## src/rtl/vga_timing_pkg.sv

```systemverilog
// vga_timing_pkg: 640x480@60 timing constants, active-window bounds and RGB565 colours
package vga_timing_pkg;
    typedef logic [15:0] rgb565_t;
    localparam int H_SYNC      = 96;
    localparam int H_BACK      = 48;
    localparam int H_VALID     = 640;
    localparam int H_TOTAL     = 800;
    localparam int V_SYNC      = 2;
    localparam int V_BACK      = 33;
    localparam int V_VALID     = 480;
    localparam int V_TOTAL     = 525;
    localparam int H_ACT_START = H_SYNC + H_BACK;
    localparam int H_ACT_END   = H_ACT_START + H_VALID;
    localparam int V_ACT_START = V_SYNC + V_BACK;
    localparam int V_ACT_END   = V_ACT_START + V_VALID;
    localparam rgb565_t RED    = 16'hF800;
    localparam rgb565_t ORANGE = 16'hFC00;
    localparam rgb565_t YELLOW = 16'hFFE0;
    localparam rgb565_t GREEN  = 16'h07E0;
    localparam rgb565_t CYAN   = 16'h07FF;
    localparam rgb565_t BLUE   = 16'h001F;
    localparam rgb565_t PURPLE = 16'hF81F;
    localparam rgb565_t BLACK  = 16'h0000;
    localparam rgb565_t WHITE  = 16'hFFFF;
    localparam rgb565_t GRAY   = 16'hD69A;
endpackage

```

## src/rtl/pix_strobe_gen.sv

```systemverilog
// pix_strobe_gen: divides sys_clk into a one-cycle pixel strobe every CLK_DIV cycles
module pix_strobe_gen #(
    parameter int CLK_DIV = 2
) (
    input  logic sys_clk,
    input  logic sys_rst_n,
    output logic pix_en
);
    localparam int DW = CLK_DIV > 1 ? $clog2(CLK_DIV) : 1;

    logic [DW-1:0] div_cnt_q, div_cnt_d;

    always_comb begin
        pix_en    = div_cnt_q == DW'(CLK_DIV - 1);
        div_cnt_d = pix_en ? '0 : div_cnt_q + DW'(1);
    end

    always_ff @(posedge sys_clk or negedge sys_rst_n) begin
        if (!sys_rst_n) div_cnt_q <= '0;
        else            div_cnt_q <= div_cnt_d;
    end
endmodule

```

## src/rtl/vga_ctrl.sv

```systemverilog
// vga_ctrl: VGA timing generator producing sync, pixel requests/coordinates and gated RGB565 output
module vga_ctrl #(
    parameter int CLK_DIV = 2,
    parameter int H_SYNC  = vga_timing_pkg::H_SYNC,
    parameter int H_BACK  = vga_timing_pkg::H_BACK,
    parameter int H_VALID = vga_timing_pkg::H_VALID,
    parameter int H_TOTAL = vga_timing_pkg::H_TOTAL,
    parameter int V_SYNC  = vga_timing_pkg::V_SYNC,
    parameter int V_BACK  = vga_timing_pkg::V_BACK,
    parameter int V_VALID = vga_timing_pkg::V_VALID,
    parameter int V_TOTAL = vga_timing_pkg::V_TOTAL
) (
    input  logic        sys_clk,
    input  logic        sys_rst_n,
    input  logic [15:0] pix_data,
    output logic        pix_req,
    output logic [9:0]  pix_x,
    output logic [9:0]  pix_y,
    output logic        hsync,
    output logic        vsync,
    output logic [15:0] rgb,
    output logic        frame_start
);
    import vga_timing_pkg::*;

    localparam int HA_S = H_SYNC + H_BACK;
    localparam int HA_E = HA_S + H_VALID;
    localparam int VA_S = V_SYNC + V_BACK;
    localparam int VA_E = VA_S + V_VALID;

    logic       pix_en;
    logic [9:0] cnt_h_q, cnt_h_d, cnt_v_q, cnt_v_d;
    logic       frame_start_q, frame_start_d;
    logic       h_end, v_end, h_act, v_act, rgb_valid;

    pix_strobe_gen #(.CLK_DIV(CLK_DIV)) u_strobe (
        .sys_clk  (sys_clk),
        .sys_rst_n(sys_rst_n),
        .pix_en   (pix_en)
    );

    always_comb begin
        h_end         = cnt_h_q == 10'(H_TOTAL - 1);
        v_end         = cnt_v_q == 10'(V_TOTAL - 1);
        cnt_h_d       = pix_en ? (h_end ? '0 : cnt_h_q + 10'd1) : cnt_h_q;
        cnt_v_d       = (pix_en && h_end) ? (v_end ? '0 : cnt_v_q + 10'd1) : cnt_v_q;
        frame_start_d = pix_en && h_end && v_end;
    end

    always_ff @(posedge sys_clk or negedge sys_rst_n) begin
        if (!sys_rst_n) begin
            cnt_h_q       <= '0;
            cnt_v_q       <= '0;
            frame_start_q <= 1'b0;
        end else begin
            cnt_h_q       <= cnt_h_d;
            cnt_v_q       <= cnt_v_d;
            frame_start_q <= frame_start_d;
        end
    end

    // Requests lead the visible window by one pixel so vga_pic's registered ROM data lines up with rgb.
    always_comb begin
        hsync       = cnt_h_q < 10'(H_SYNC);
        vsync       = cnt_v_q < 10'(V_SYNC);
        v_act       = cnt_v_q >= 10'(VA_S) && cnt_v_q < 10'(VA_E);
        h_act       = cnt_h_q >= 10'(HA_S) && cnt_h_q < 10'(HA_E);
        rgb_valid   = h_act && v_act;
        pix_req     = v_act && cnt_h_q >= 10'(HA_S - 1) && cnt_h_q < 10'(HA_E - 1);
        pix_x       = pix_req ? cnt_h_q - 10'(HA_S - 1) : 10'h3FF;
        pix_y       = pix_req ? cnt_v_q - 10'(VA_S) : 10'h3FF;
        rgb         = rgb_valid ? pix_data : BLACK;
        frame_start = frame_start_q;
    end
endmodule

```

## config.mk

```make
export PLATFORM = asap7
export DESIGN_NAME = vga_ctrl
export DESIGN_NICKNAME = d
export VERILOG_FILES = /design/src/rtl/vga_timing_pkg.sv /design/src/rtl/pix_strobe_gen.sv /design/src/rtl/vga_ctrl.sv
export SDC_FILE = /design/constraint.sdc
export NUM_CORES = 1
export LEC_CHECK = 0
export ABC_AREA = 1
export BUFFER_PORTS_ARGS = -buffer_cell BUFx2_ASAP7_75t_R
export CAP_MARGIN = 20
export CORE_UTILIZATION = 29
export CORNER = TC
export DETAILED_ROUTE_END_ITERATION = 6
export MAX_ROUTING_LAYER = M5
export REMOVE_ABC_BUFFERS = 1
export SETUP_SLACK_MARGIN = 2.0
export SYNTH_ARGS = -nofsm -noshare
export SYNTH_HDL_FRONTEND = slang
export SYNTH_SLANG_ARGS = --single-unit
```

## constraint.sdc

```tcl
# times in ps, capacitances in fF
create_clock -name sys_clk -period 556 [get_ports sys_clk]
set_input_delay 55.6 -clock sys_clk [delete_from_list [all_inputs] [get_ports sys_clk]]
set_output_delay 55.6 -clock sys_clk [all_outputs]
set_load 0.5 [all_outputs]
```

## Word-level counts from Yosys, hierarchy flattened

Index checks and enable logic that the tools add are counted.

- Bits in registers: 22
- Input port bits: 18
- Output and inout bits: 40
- Word-level logic and storage cells: 32

- Add/sub/neg operators: 5
- $lt $le $gt $ge: 8
- Equal/unequal tests: 2
- Muxes and demuxes: 6
- Reductions and logical operators: 7

Operators by type and width:

| operator | count |
|---|---|
| $mux 10 | 4 |
| $lt 10x10->1 const B | 3 |
| $add 10x1->10 const B | 2 |
| $eq 10x10->1 const B | 2 |
| $ge 10x8->1 const B | 2 |
| $mux 16 | 1 |
| $ge 10x6->1 const B | 1 |
| $lt 10x2->1 const B | 1 |
| $lt 10x7->1 const B | 1 |
| $sub 10x6->10 const B | 1 |
| $sub 10x8->10 const B | 1 |
| $logic_and 1x1->1 | 7 |
| $add 1x1->1 const B | 1 |
| $mux 1 | 1 |

## Depth between registers and ports, before layout

Gate-level depths: netlist of the first run.

- Depth in word-level cells: 5
- Gate-level depth with buffers: 10
- Mapped depth without buffers: 8

## Hierarchy

Synthesis of the first run repeated with hierarchy kept, for this count alone.

- Cell total of the unflattened synthesis: 229
- Area, all modules: 29.350 µm²

Modules (own cells, without submodules):

| module | instances | cells each | area an instance (µm²) | seq. area each (µm²) |
|---|---|---|---|---|
| vga_ctrl | 1 | 226 | 28.854 | 7.961 |
| pix_strobe_gen | 1 | 3 | 0.496 | 0.379 |

## Least setup slack after synthesis of the first run

No wires, ideal clock.

- Kind: reg-to-output
- Start point: reg cnt_v_q[0]
- End point: out pix_x[0]
- Arrival: 254.7 ps
- Data required time: 500.4 ps
- Slack: 245.7 ps
- Cell stages (with the launch flop): 10
- Cells stage by stage: DFFASRHQNx1 -> NOR2x2 -> NOR2x2 -> AOI21x1 -> INVx3 -> NAND2x2 -> NAND2x2 -> NOR2x2 -> BUFx12f -> NAND2x2

- Longest elaborated chain between the ends: 5
- Elaborated cells on any way between the ends: 6

Ends and longest elaborated chain:

| what | line | source |
|---|---|---|
| start: declaration | vga_ctrl.sv:32 | `logic [9:0] cnt_h_q, cnt_h_d, cnt_v_q, cnt_v_d;` |
| start signal: assignment | vga_ctrl.sv:57 | `cnt_v_q <= cnt_v_d;` |
| $ge 10x6->1 or $lt 10x10->1 (tied branches) | vga_ctrl.sv:66 | `v_act = cnt_v_q >= 10'(VA_S) && cnt_v_q < 10'(VA_E);` |
| $logic_and 1x1->1 (*) | vga_ctrl.sv:66 |  |
| $logic_and 1x1->1 (*) (2 in a row) | vga_ctrl.sv:69 | `pix_req = v_act && cnt_h_q >= 10'(HA_S - 1) && cnt_h_q < 10'(HA_E - 1);` |
| $mux 10 (*) | vga_ctrl.sv:70 | `pix_x = pix_req ? cnt_h_q - 10'(HA_S - 1) : 10'h3FF;` |
| end: declaration | vga_ctrl.sv:17 | `output logic [9:0] pix_x,` |

Every way passes the cells marked *; elsewhere a longest branch is shown, timed or not.

## Worst setup path in the final report of the first run

- Start point: reg cnt_v_q[3]
- End point: out pix_y[8]

- Longest elaborated chain between the ends: 5
- Elaborated cells on any way between the ends: 7

Ends and longest elaborated chain:

| what | line | source |
|---|---|---|
| $ge 10x6->1 or $lt 10x10->1 (tied branches) | vga_ctrl.sv:66 |  |
| $logic_and 1x1->1 | vga_ctrl.sv:66 |  |
| $logic_and 1x1->1 (2 in a row) | vga_ctrl.sv:69 |  |
| $mux 10 (*) | vga_ctrl.sv:71 | `pix_y = pix_req ? cnt_v_q - 10'(VA_S) : 10'h3FF;` |
| end: declaration | vga_ctrl.sv:18 | `output logic [9:0] pix_y,` |

Marked as above.

==> results.toml, run 1 <==
[detailed_routing]
vias_per_cell = 5.53
detail_route.iter0.violations = 33
num_vias = 2094
drtAntennaViolNets = 0
drcViolationCount = 0
firstDrtPassIters = 4
avgRoutedWirePerCell_um = 1.47
wl_um = 557

[global_route]
grt_usage_pct = 6.00
grt_pass1_vias = 1903
grt_start_max_net_pins = 23
overflow = 0
grt_pass1_wl_um = 923

[setup_path]
timing.critical_path.slowest_stage_cell = "DFFASRHQNx1"
critical_path.max_stage_delay_ps = 93
cp-end-kind = "primary output"
critPathLaunchType = "flip-flop"
path_cells = "NAND2x2 -> NOR2x2 -> NAND2x1 -> OAI21x1 -> NAND2x2 -> NOR2x2 -> NAND2x1 -> BUFx2"
cp.arrival_ps = 434
regToRegEndpoint = "cnt_h_q[5]$_DFFE_PN0P_"
path_class = "reg -> out"
cp.required_ps = 500
cp_max_fo = 21
worstRegToRegCells = 4
r2r_slack_ps = 261
rr_startpoint = "u_strobe.pix_en$_DFF_PN0_"

[floorplanning]
initial_core_util_pct = 29.9
die_w_um = 12.2
coreArea_sq_um = 101
io_pins = 58
design.die.area_sq_um = 149
die_y_um = 12.2
num_rows = 37

[synth]
ys_seq_elements = 22
synth-compound-area-share_pct = 11.5
seq_area_frac_synth_pct = 27.5
synth_common_cells = "29 x INVx1, 26 x NAND2x1, 24 x NOR2x1"
synth_area_leaders = "DFFASRHQNx1 28%, NAND2x2 11%, XOR2x2 7.9%, NAND2x1 7.5%, NOR2x1 6.9%"
synthArstFlopShare_pct = 100
avgSynthCellArea_sq_um = 0.130
synthAdderAreaFrac_pct = 0
ys_warn_count = 1
synth_most_common_cell = "INVx1"
synthXorXnorAreaFrac_pct = 8.99
synth_area_sq_um = 30.3
synth-simple-area-share_pct = 42.6
synth_cell_types = 28
ys.flop_type = "DFFASRHQNx1"
synth_top_cell_by_area = "DFFASRHQNx1"
synth_cells = 234
synth_top_area_share_pct = 27.5
synth_comb_area_leader = "simple AND/OR/NAND/NOR gates"

[clocking]
clkSlewWorstSetupHoldPaths_ps = 39
cts_setup_buffers = 0
clock-sinks = 22
cts_resized = 0
cts_buffer_depth = 2
cts-hold-fix-buffers = 0
clockRootBuffer = "BUFx2"
cts_tree = "done"
clock_latency_ps = 49
cts_max_level = 1
cts_buffers = 3

[place]
dp.cells = 375
detailed_place_hpwl_um = 462
port_buffers = 57
pre_cts_slack_ps = 121
place_congestion = 0.597

[hold_path]
hold_class = "in -> async"

[power_and_ir_drop]
p_sw_w = 0.0000168
power.total_w = 0.0000571
power_leakage_nw = 32.9
switching_share_pct = 29.4
seq_power_share_pct = 47.4
p_int_w = 0.0000402
power_density_nw_per_um2 = 1560
power_frac_comb_pct = 7.1
power_frac_clock_pct = 45.5
vdd_ir_drop_max_mv = 0.765

[sta]
slew_viol_final = 0
fmax_mhz = 2040
setup_ws_ps = 66.4
final.min_clock_period_ps = 490
rsz0062_at_grt = "false"
slew_headroom_pct = 36.1
period_share_pct = 88.1
setup_viol_count_final = 0
tightest_slew_ps = 204
hold_viol_final = 0
fin_tns_setup_ps = 0
holdWs_ps = 11.9
fin_skew_ps = 4.91

[run_status]
run_status = "complete, no violations"

[layout]
area_delta_synth_final_pct = 20.7
final_layout_size_suffix_gt1_share_pct = 38.4
multiInputGateArea_sq_um = 19.1
register_area_sq_um = 8.34
num-fill-cells = 517
nNetsFinal = 324
antenna_cells = 0
finalNonFillerCells = 379

[flow_run]
maxCapViolations = 0
cell families (layout without fill, tap and decap cells):
logic type	Yosys count	count (layout)
AO/OA/AOI/OAI	31	31
flip-flops	22	22
XOR/XNOR	17	17
AND/OR/NAND/NOR	120	120
other	1	22
buffers and inverters	43	93
final cells by class:
cell class / instances / area share, %
Clock buffer: 4 / 1.08
Multi-Input combinational cell: 168 / 52.2
Timing Repair Buffer: 57 / 11.4
Tie cell: 22 / 2.63
Sequential cell: 22 / 22.8
Tap cell: 74 / 5.90
Inverter: 32 / 4.02
worst max-delay path: cells and delay by family, from the launching register on:
family / cells / cell delay, ps
compound gates: 1 / 45
simple gates: 6 / 216
flops: 1 / 93
buf+inv: 1 / 26
worst max-delay path by stage:
stage	start	end	slack (ps)	depth (start not counted)
floorplan	cnt_v_q[3]$_DFFE_PN0P_	pix_y[8]	174	7
global placement	cnt_v_q[3]$_DFFE_PN0P_	pix_y[8]	127	8
detailed placement	cnt_v_q[3]$_DFFE_PN0P_	pix_y[8]	121	8
CTS	cnt_v_q[3]$_DFFE_PN0P_	pix_y[8]	61	8
global route	cnt_v_q[3]$_DFFE_PN0P_	pix_y[8]	42	8
finish	cnt_v_q[3]$_DFFE_PN0P_	pix_y[8]	66	8
routing by layer:
layer / routed length [um] / track usage (%)
M2: 243 / 12.2
M3: 240 / 7.94
M4: 61 / 1.55
M5: 12 / 0.912
M6: 0 / -
M7: 0 / -
power groups by stage:
stage	logic [W]	clock network [W]	registers (W)
final	0.00000403	0.0000260	0.0000271
after global routing	0.00000435	0.0000279	0.0000270
after CTS	0.00000404	0.0000269	0.0000271
after detailed placement	0.00000403	0	0.0000281
after global placement	0.00000400	0	0.0000281
after floorplan	0.00000107	0	0.0000281
registers in the layout (all words and copies together) (netlist names):
name	count
cnt_h_q	10
frame_start	1
u_strobe.pix_en	1
cnt_v_q	10
stage by stage:
step | area [sq um] | utilization (%)
after floorplan | 29.9 | -
after global placement | 36.2 | 35.7
after detailed placement | 36.2 | 35.7
after CTS | 36.6 | 36.1
after global routing | 36.6 | 36.1
final | 36.6 | 36.1
placed cells by master, fill, tap and decap left out, drive strengths merged, types with 9 or more instances in the layout:
master and count:
DFFASRHQN 22, XOR2 15, AND2 9, NAND2 48
TIEHI 22, NOR2 27, OAI21 17, INV 32
BUF 61, AND4 17, AOI21 9
No activity file was read; power rests on OpenSTA's default activity.
==> inputs of run 2 (changes only) <==
--- a/config.mk
+++ b/config.mk
@@ -18,2 +18,4 @@
 export SYNTH_HDL_FRONTEND = slang
+export SYNTH_HIERARCHICAL = 1
+export SYNTH_MINIMUM_KEEP_SIZE = 0
 export SYNTH_SLANG_ARGS = --single-unit
--- a/constraint.sdc
+++ b/constraint.sdc
@@ -4,2 +4,2 @@
 set_output_delay 55.6 -clock sys_clk [all_outputs]
-set_load 0.5 [all_outputs]
+set_load 5 [all_outputs]
==> run 2 against run 1 <==
  * Final cell count shrank 2.4%
  * Fmax increased by 0.68%
  * Core utilization grew 0.39 points
  * Combinational power about the same
  * Total power is 6.9% lower
  * Synthesized area is 3.2% lower
  * Sequential power about the same
  * Flip-flop and latch count stayed put
  * Sequential share of layout area grew 0.76 points
  * First-iteration DRC count down 58%
  * Clock power down 15%
  * Wire length grew 2.0%
==> results.toml, run 2 <==
[run_status]
run_status = "complete, no violations"

[clocking]
cts_buffer_depth = 2
cts_tree = "done"
cts_setup_buffers = 0
cts-hold-fix-buffers = 0
cts_resized = 0
cts_buffers = 3
clkSlewWorstSetupHoldPaths_ps = 43
clockRootBuffer = "BUFx2"
cts_max_level = 1
clock-sinks = 22
clock_latency_ps = 51

[synth]
synth_most_common_cell = "NAND2x1"
synth-compound-area-share_pct = 12.3
avgSynthCellArea_sq_um = 0.128
ys.flop_type = "DFFASRHQNx1"
synthAdderAreaFrac_pct = 0
synth_area_sq_um = 29.4
synth_top_area_share_pct = 28.4
synth_comb_area_leader = "simple AND/OR/NAND/NOR gates"
synth_cell_types = 28
ys_warn_count = 33
synth_area_leaders = "DFFASRHQNx1 28%, NAND2x1 8.3%, XOR2x2 7.7%, AND4x1 6.3%, NOR2x1 6.3%"
synth_common_cells = "28 x NAND2x1, 27 x INVx1, 22 x DFFASRHQNx1"
synth-simple-area-share_pct = 39.9
synth_top_cell_by_area = "DFFASRHQNx1"
synth_cells = 229
synthXorXnorAreaFrac_pct = 9.84
seq_area_frac_synth_pct = 28.4
ys_seq_elements = 22
synthArstFlopShare_pct = 100

[sta]
fmax_mhz = 2060
rsz0062_at_grt = "false"
final.min_clock_period_ps = 486
fin_tns_setup_ps = 0
fin_skew_ps = 5.74
tightest_slew_ps = 156
setup_ws_ps = 69.7
slew_viol_final = 0
slew_headroom_pct = 51.2
period_share_pct = 87.5
setup_viol_count_final = 0
hold_viol_final = 0

[place]
place_area_sq_um = 35.1
place_congestion = 0.580
detailed_place_hpwl_um = 459
pre_cts_slack_ps = 129
port_buffers = 57

[power_and_ir_drop]
p_sw_w = 0.0000181
power_leakage_nw = 32.4
power_density_nw_per_um2 = 1500
p_int_w = 0.0000350
switching_share_pct = 34.1
seq_power_share_pct = 50.9
power.total_w = 0.0000531
vdd_ir_drop_max_mv = 0.784
power_frac_clock_pct = 41.5
power_frac_comb_pct = 7.6

[global_route]
groute.layer.m2.usage_pct = 13.1
grt_usage_pct = 6.22
grt_pass1_wl_um = 920
grtUsagem3_pct = 7.98
overflow = 0
top_usage_layer = "M2"
grt_pass1_vias = 1898
grt_start_max_net_pins = 23
use_m4_pct = 1.28

[setup_path]
cp_max_fo = 21
cp.required_ps = 500
r2r_slack_ps = 260
cp.arrival_ps = 431
worstRegToRegCells = 7
critPathLaunchType = "flip-flop"
rr_startpoint = "cnt_h_q[0]$_DFFE_PN0P_"
cp-end-kind = "primary output"
path_class = "reg -> out"
regToRegEndpoint = "cnt_v_q[4]$_DFFE_PN0P_"

[layout]
nNetsFinal = 317
final_area_sq_um = 35.4
layout_commonest_cell = "BUFx2"
final_layout_size_suffix_gt1_share_pct = 38.6
most-common-layout-cells = "60 x BUFx2, 28 x NAND2x1, 27 x INVx1"
antenna_cells = 0
area_delta_synth_final_pct = 20.7
reg.largest.list = "cnt_h_q: 10 flops, cnt_v_q: 10 flops"

[floorplanning]
coreArea_sq_um = 97.1
initial_core_util_pct = 30.2
design.die.area_sq_um = 145
num_rows = 36
die_w_um = 12.1
die_y_um = 12.1
io_pins = 58

[detailed_routing]
drtAntennaViolNets = 0
wl_um = 568
avgRoutedWirePerCell_um = 1.54
drcViolationCount = 0
firstDrtPassIters = 2
vias_per_cell = 5.55
num_vias = 2054
detail_route.iter0.violations = 14

[flow_run]
maxCapViolations = 0

[hold_path]
hold_class = "in -> async"
==> run 2: final cells by class <==
class / instances / area [sq um]
fill: 492 / 61.7
multi-input combinational: 163 / 18.2
sequential: 22 / 8.34
timing repair buffer: 57 / 4.16
tap: 72 / 2.10
inverter: 30 / 1.37
tie: 22 / 0.962
clock buffer: 3 / 0.219
clock inverter: 1 / 0.0729
==> run 2: power by group through the flow <==
stage | registers, W | clock network [W] | logic, W
2_1_floorplan | 0.0000281 | 0 | 0.00000107
3_3_place_gp | 0.0000281 | 0 | 0.00000401
3_5_place_dp | 0.0000281 | 0 | 0.00000405
4_1_cts | 0.0000270 | 0.0000231 | 0.00000407
5_1_grt | 0.0000270 | 0.0000243 | 0.00000437
6_report | 0.0000270 | 0.0000220 | 0.00000404
==> run 2: through the flow <==
stage                     utilization, %  hold slack, ps  cells
after CTS                           36.5            11.9    370
after floorplan                        -            34.4    237
final                               36.5            9.94    370
after global placement              36.2            51.6    366
after global routing                36.5            8.53    370
after detailed placement            36.2            51.9    366
==> run 2: worst max path at each step <==
| stage | from | end | slack [ps] | depth (start not counted) |
|---|---|---|---|---|
| 2_1_floorplan | cnt_v_q[0]$_DFFE_PN0P_ | pix_x[7] | 155 | 7 |
| 3_3_place_gp | cnt_v_q[0]$_DFFE_PN0P_ | pix_x[7] | 135 | 8 |
| 3_5_place_dp | cnt_v_q[0]$_DFFE_PN0P_ | pix_x[7] | 129 | 8 |
| 4_1_cts | cnt_v_q[0]$_DFFE_PN0P_ | pix_x[7] | 65 | 8 |
| 5_1_grt | cnt_v_q[0]$_DFFE_PN0P_ | pix_x[7] | 44 | 8 |
| 6_report | cnt_v_q[0]$_DFFE_PN0P_ | pix_x[7] | 70 | 8 |
==> run 2: worst max-delay path, cell delays in order, from the launching register on <==
cell and delay (ps):
DFFASRHQNx1 91, NOR2x2 29, NOR2x2 21, NAND2x2 12, OAI21x1 56, OAI21x1 33, NOR2x2 73, OAI21x1 25
BUFx2 34
==> run 2: kinds of logic (layout without fill, tap and decap cells) <==
logic type                Yosys count  in the layout
and+or+nand+nor                   113            113
DFF                                22             22
AOI/OAI and AO/OA                  32             32
buffers and inverters              42             91
other                               2             22
xor gates and xnor gates           18             18
==> run 2: metal layers <==
metal | share of wire, % | wire length, um | up-vias
M6 | 0 | 0 | 0
M2 | 46 | 260 | 1087
M3 | 41 | 235 | 105
M7 | 0 | 0 | -
M5 | 2.1 | 12 | 0
M4 | 10 | 59 | 14
M1 | - | - | 848
==> inputs of run 3 (changes only) <==
- CTS_BUF_LIST: default -> BUFx16f_ASAP7_75t_R
==> run 3 against run 2 <==
  * Flip-flop and latch count unchanged
  * Via count down 1.0%
  * Total power up 67%
  * Clock skew down 3.4 ps
  * Largest power group is now the clock network
==> results.toml, run 3 (synthesized netlist as in run 2, its figures left out) <==
[place]
pre_cts_slack_ps = 129
place_area_sq_um = 35.1
port_buffers = 57
place_congestion = 0.580
detailed_place_hpwl_um = 459

[sta]
period_share_pct = 83.6
tightest_slew_ps = 155
setup_ws_ps = 91.3
rsz0062_at_grt = "false"
fin_skew_ps = 2.37
slew_viol_final = 0
fin_tns_setup_ps = 0
fmax_mhz = 2150
slew_headroom_pct = 51.5
final.min_clock_period_ps = 465
setup_viol_count_final = 0
hold_viol_final = 0

[floorplanning]
num_rows = 36
die_w_um = 12.1
io_pins = 58
die_y_um = 12.1
design.die.area_sq_um = 145
initial_core_util_pct = 30.2
coreArea_sq_um = 97.1

[detailed_routing]
dr_wl_m3_um = 235
wl_m4_um = 58
firstDrtPassIters = 2
drtAntennaViolNets = 0
vias_per_cell = 5.49
wl_um = 569
drcViolationCount = 0
num_vias = 2033
detail_route.iter0.violations = 21
avgRoutedWirePerCell_um = 1.54
wl_m2_um = 261

[setup_path]
crit_family = "simple AND/OR/NAND/NOR gates"
timing.critical_path.slowest_stage_cell = "DFFASRHQNx1"
path_cells = "NOR2x2 -> NOR2x2 -> NAND2x2 -> OAI21x1 -> OAI21x1 -> NOR2x2 -> OAI21x1 -> BUFx2"
cp_max_fo = 21
cp.arrival_ps = 409
path_class = "reg -> out"
critPathLaunchType = "flip-flop"
regToRegEndpoint = "cnt_v_q[4]$_DFFE_PN0P_"
worstRegToRegCells = 7
critical_path.max_stage_delay_ps = 82
worst-path-buf-inv = 1
cp.required_ps = 500
r2r_slack_ps = 266
rr_startpoint = "cnt_h_q[0]$_DFFE_PN0P_"
cp-end-kind = "primary output"

[clocking]
cts_resized = 0
cts-hold-fix-buffers = 0
cts_setup_buffers = 0
clock_latency_ps = 38
cts_buffers = 3
cts_buffer_depth = 2
cts_max_level = 1
clockRootBuffer = "BUFx16f"
clkSlewWorstSetupHoldPaths_ps = 12
clock-sinks = 22
cts_tree = "done"

[power_and_ir_drop]
vdd_ir_drop_max_mv = 1.50
power_density_nw_per_um2 = 2460
power_leakage_nw = 33.7

[global_route]
grtUsagem3_pct = 8.04
grt_pass1_vias = 1903
use_m4_pct = 1.28
grt_pass1_wl_um = 921
overflow = 0
grt_start_max_net_pins = 23
groute.layer.m2.usage_pct = 13.0
top_usage_layer = "M2"
grt_usage_pct = 6.25

[layout]
reg.largest.list = "cnt_h_q: 10 flops, cnt_v_q: 10 flops"
most-common-layout-cells = "57 x BUFx2, 28 x NAND2x1, 27 x INVx1"
area_delta_synth_final_pct = 23.2
post-route-util_pct = 37.2
final_layout_size_suffix_gt1_share_pct = 38.6
final_area_sq_um = 36.2
antenna_cells = 0
layout_commonest_cell = "BUFx2"
num-fill-cells = 491
nNetsFinal = 317

[flow_run]
maxCapViolations = 0

[hold_path]
hold_class = "in -> async"

[run_status]
run_status = "complete, no violations"
run 3: changes by cell type in the layout (fill, tap and decap cells not counted):
cell | before | now
BUFx2 | 60 | 57
BUFx16f | 0 | 3
run 3: layout make-up:
class                   instances  area (sq um)  share of cell area (%)
clock inverters                 1        0.0729                   0.202
flip-flops and latches         22          8.34                    23.1
clock buffers                   3         0.962                    2.66
tie cells                      22         0.962                    2.66
repair buffers                 57          4.16                    11.5
multi-input cells             163          18.2                    50.3
well taps                      72          2.10                    5.81
inverters                      30          1.37                    3.79
run 3: worst max path at each step:
| stage | from | to | slack, ps | cells after the start |
|---|---|---|---|---|
| final | cnt_v_q[0]$_DFFE_PN0P_ | pix_x[7] | 91 | 8 |
| after global routing | cnt_v_q[0]$_DFFE_PN0P_ | pix_x[7] | 67 | 8 |
| after CTS | cnt_v_q[0]$_DFFE_PN0P_ | pix_x[7] | 87 | 8 |
| after detailed placement | cnt_v_q[0]$_DFFE_PN0P_ | pix_x[7] | 129 | 8 |
| after global placement | cnt_v_q[0]$_DFFE_PN0P_ | pix_x[7] | 135 | 8 |
| after floorplan | cnt_v_q[0]$_DFFE_PN0P_ | pix_x[7] | 155 | 7 |
run 3: stage by stage:
| stage | hold slack (ps) | cells | total power [W] |
|---|---|---|---|
| final | 31.9 | 370 | 0.0000888 |
| after global routing | 34.0 | 370 | 0.0000915 |
| after CTS | 34.5 | 370 | 0.0000899 |
| after detailed placement | 51.9 | 366 | 0.0000322 |
| after global placement | 51.6 | 366 | 0.0000321 |
| after floorplan | 34.4 | 237 | 0.0000292 |
run 3: report_power, final:
group	internal [W]	switching, W	total (W)	leakage (nW)
registers	0.0000276	0	0.0000276	3.31
logic	0.00000156	0.00000246	0.00000405	28.8
clock network	0.0000381	0.0000191	0.0000572	1.61
total	0.0000672	0.0000215	0.0000888	33.7
run 3: worst register-to-register path: stages, from the launching register on:
cell and delay (ps):
DFFASRHQNx1 78, NOR2x2 32, NAND2x2 33, NOR2x2 27, NAND2x2 40, INVx2 25, AND3x1 23, AOI21x1 12
run 3: per-layer routing:
layer | vias up | share of wire [%]
M1 | 848 | -
M2 | 1066 | 46
M3 | 105 | 41
M4 | 14 | 10
M5 | 0 | 2.3
M6 | 0 | 0
M7 | - | 0
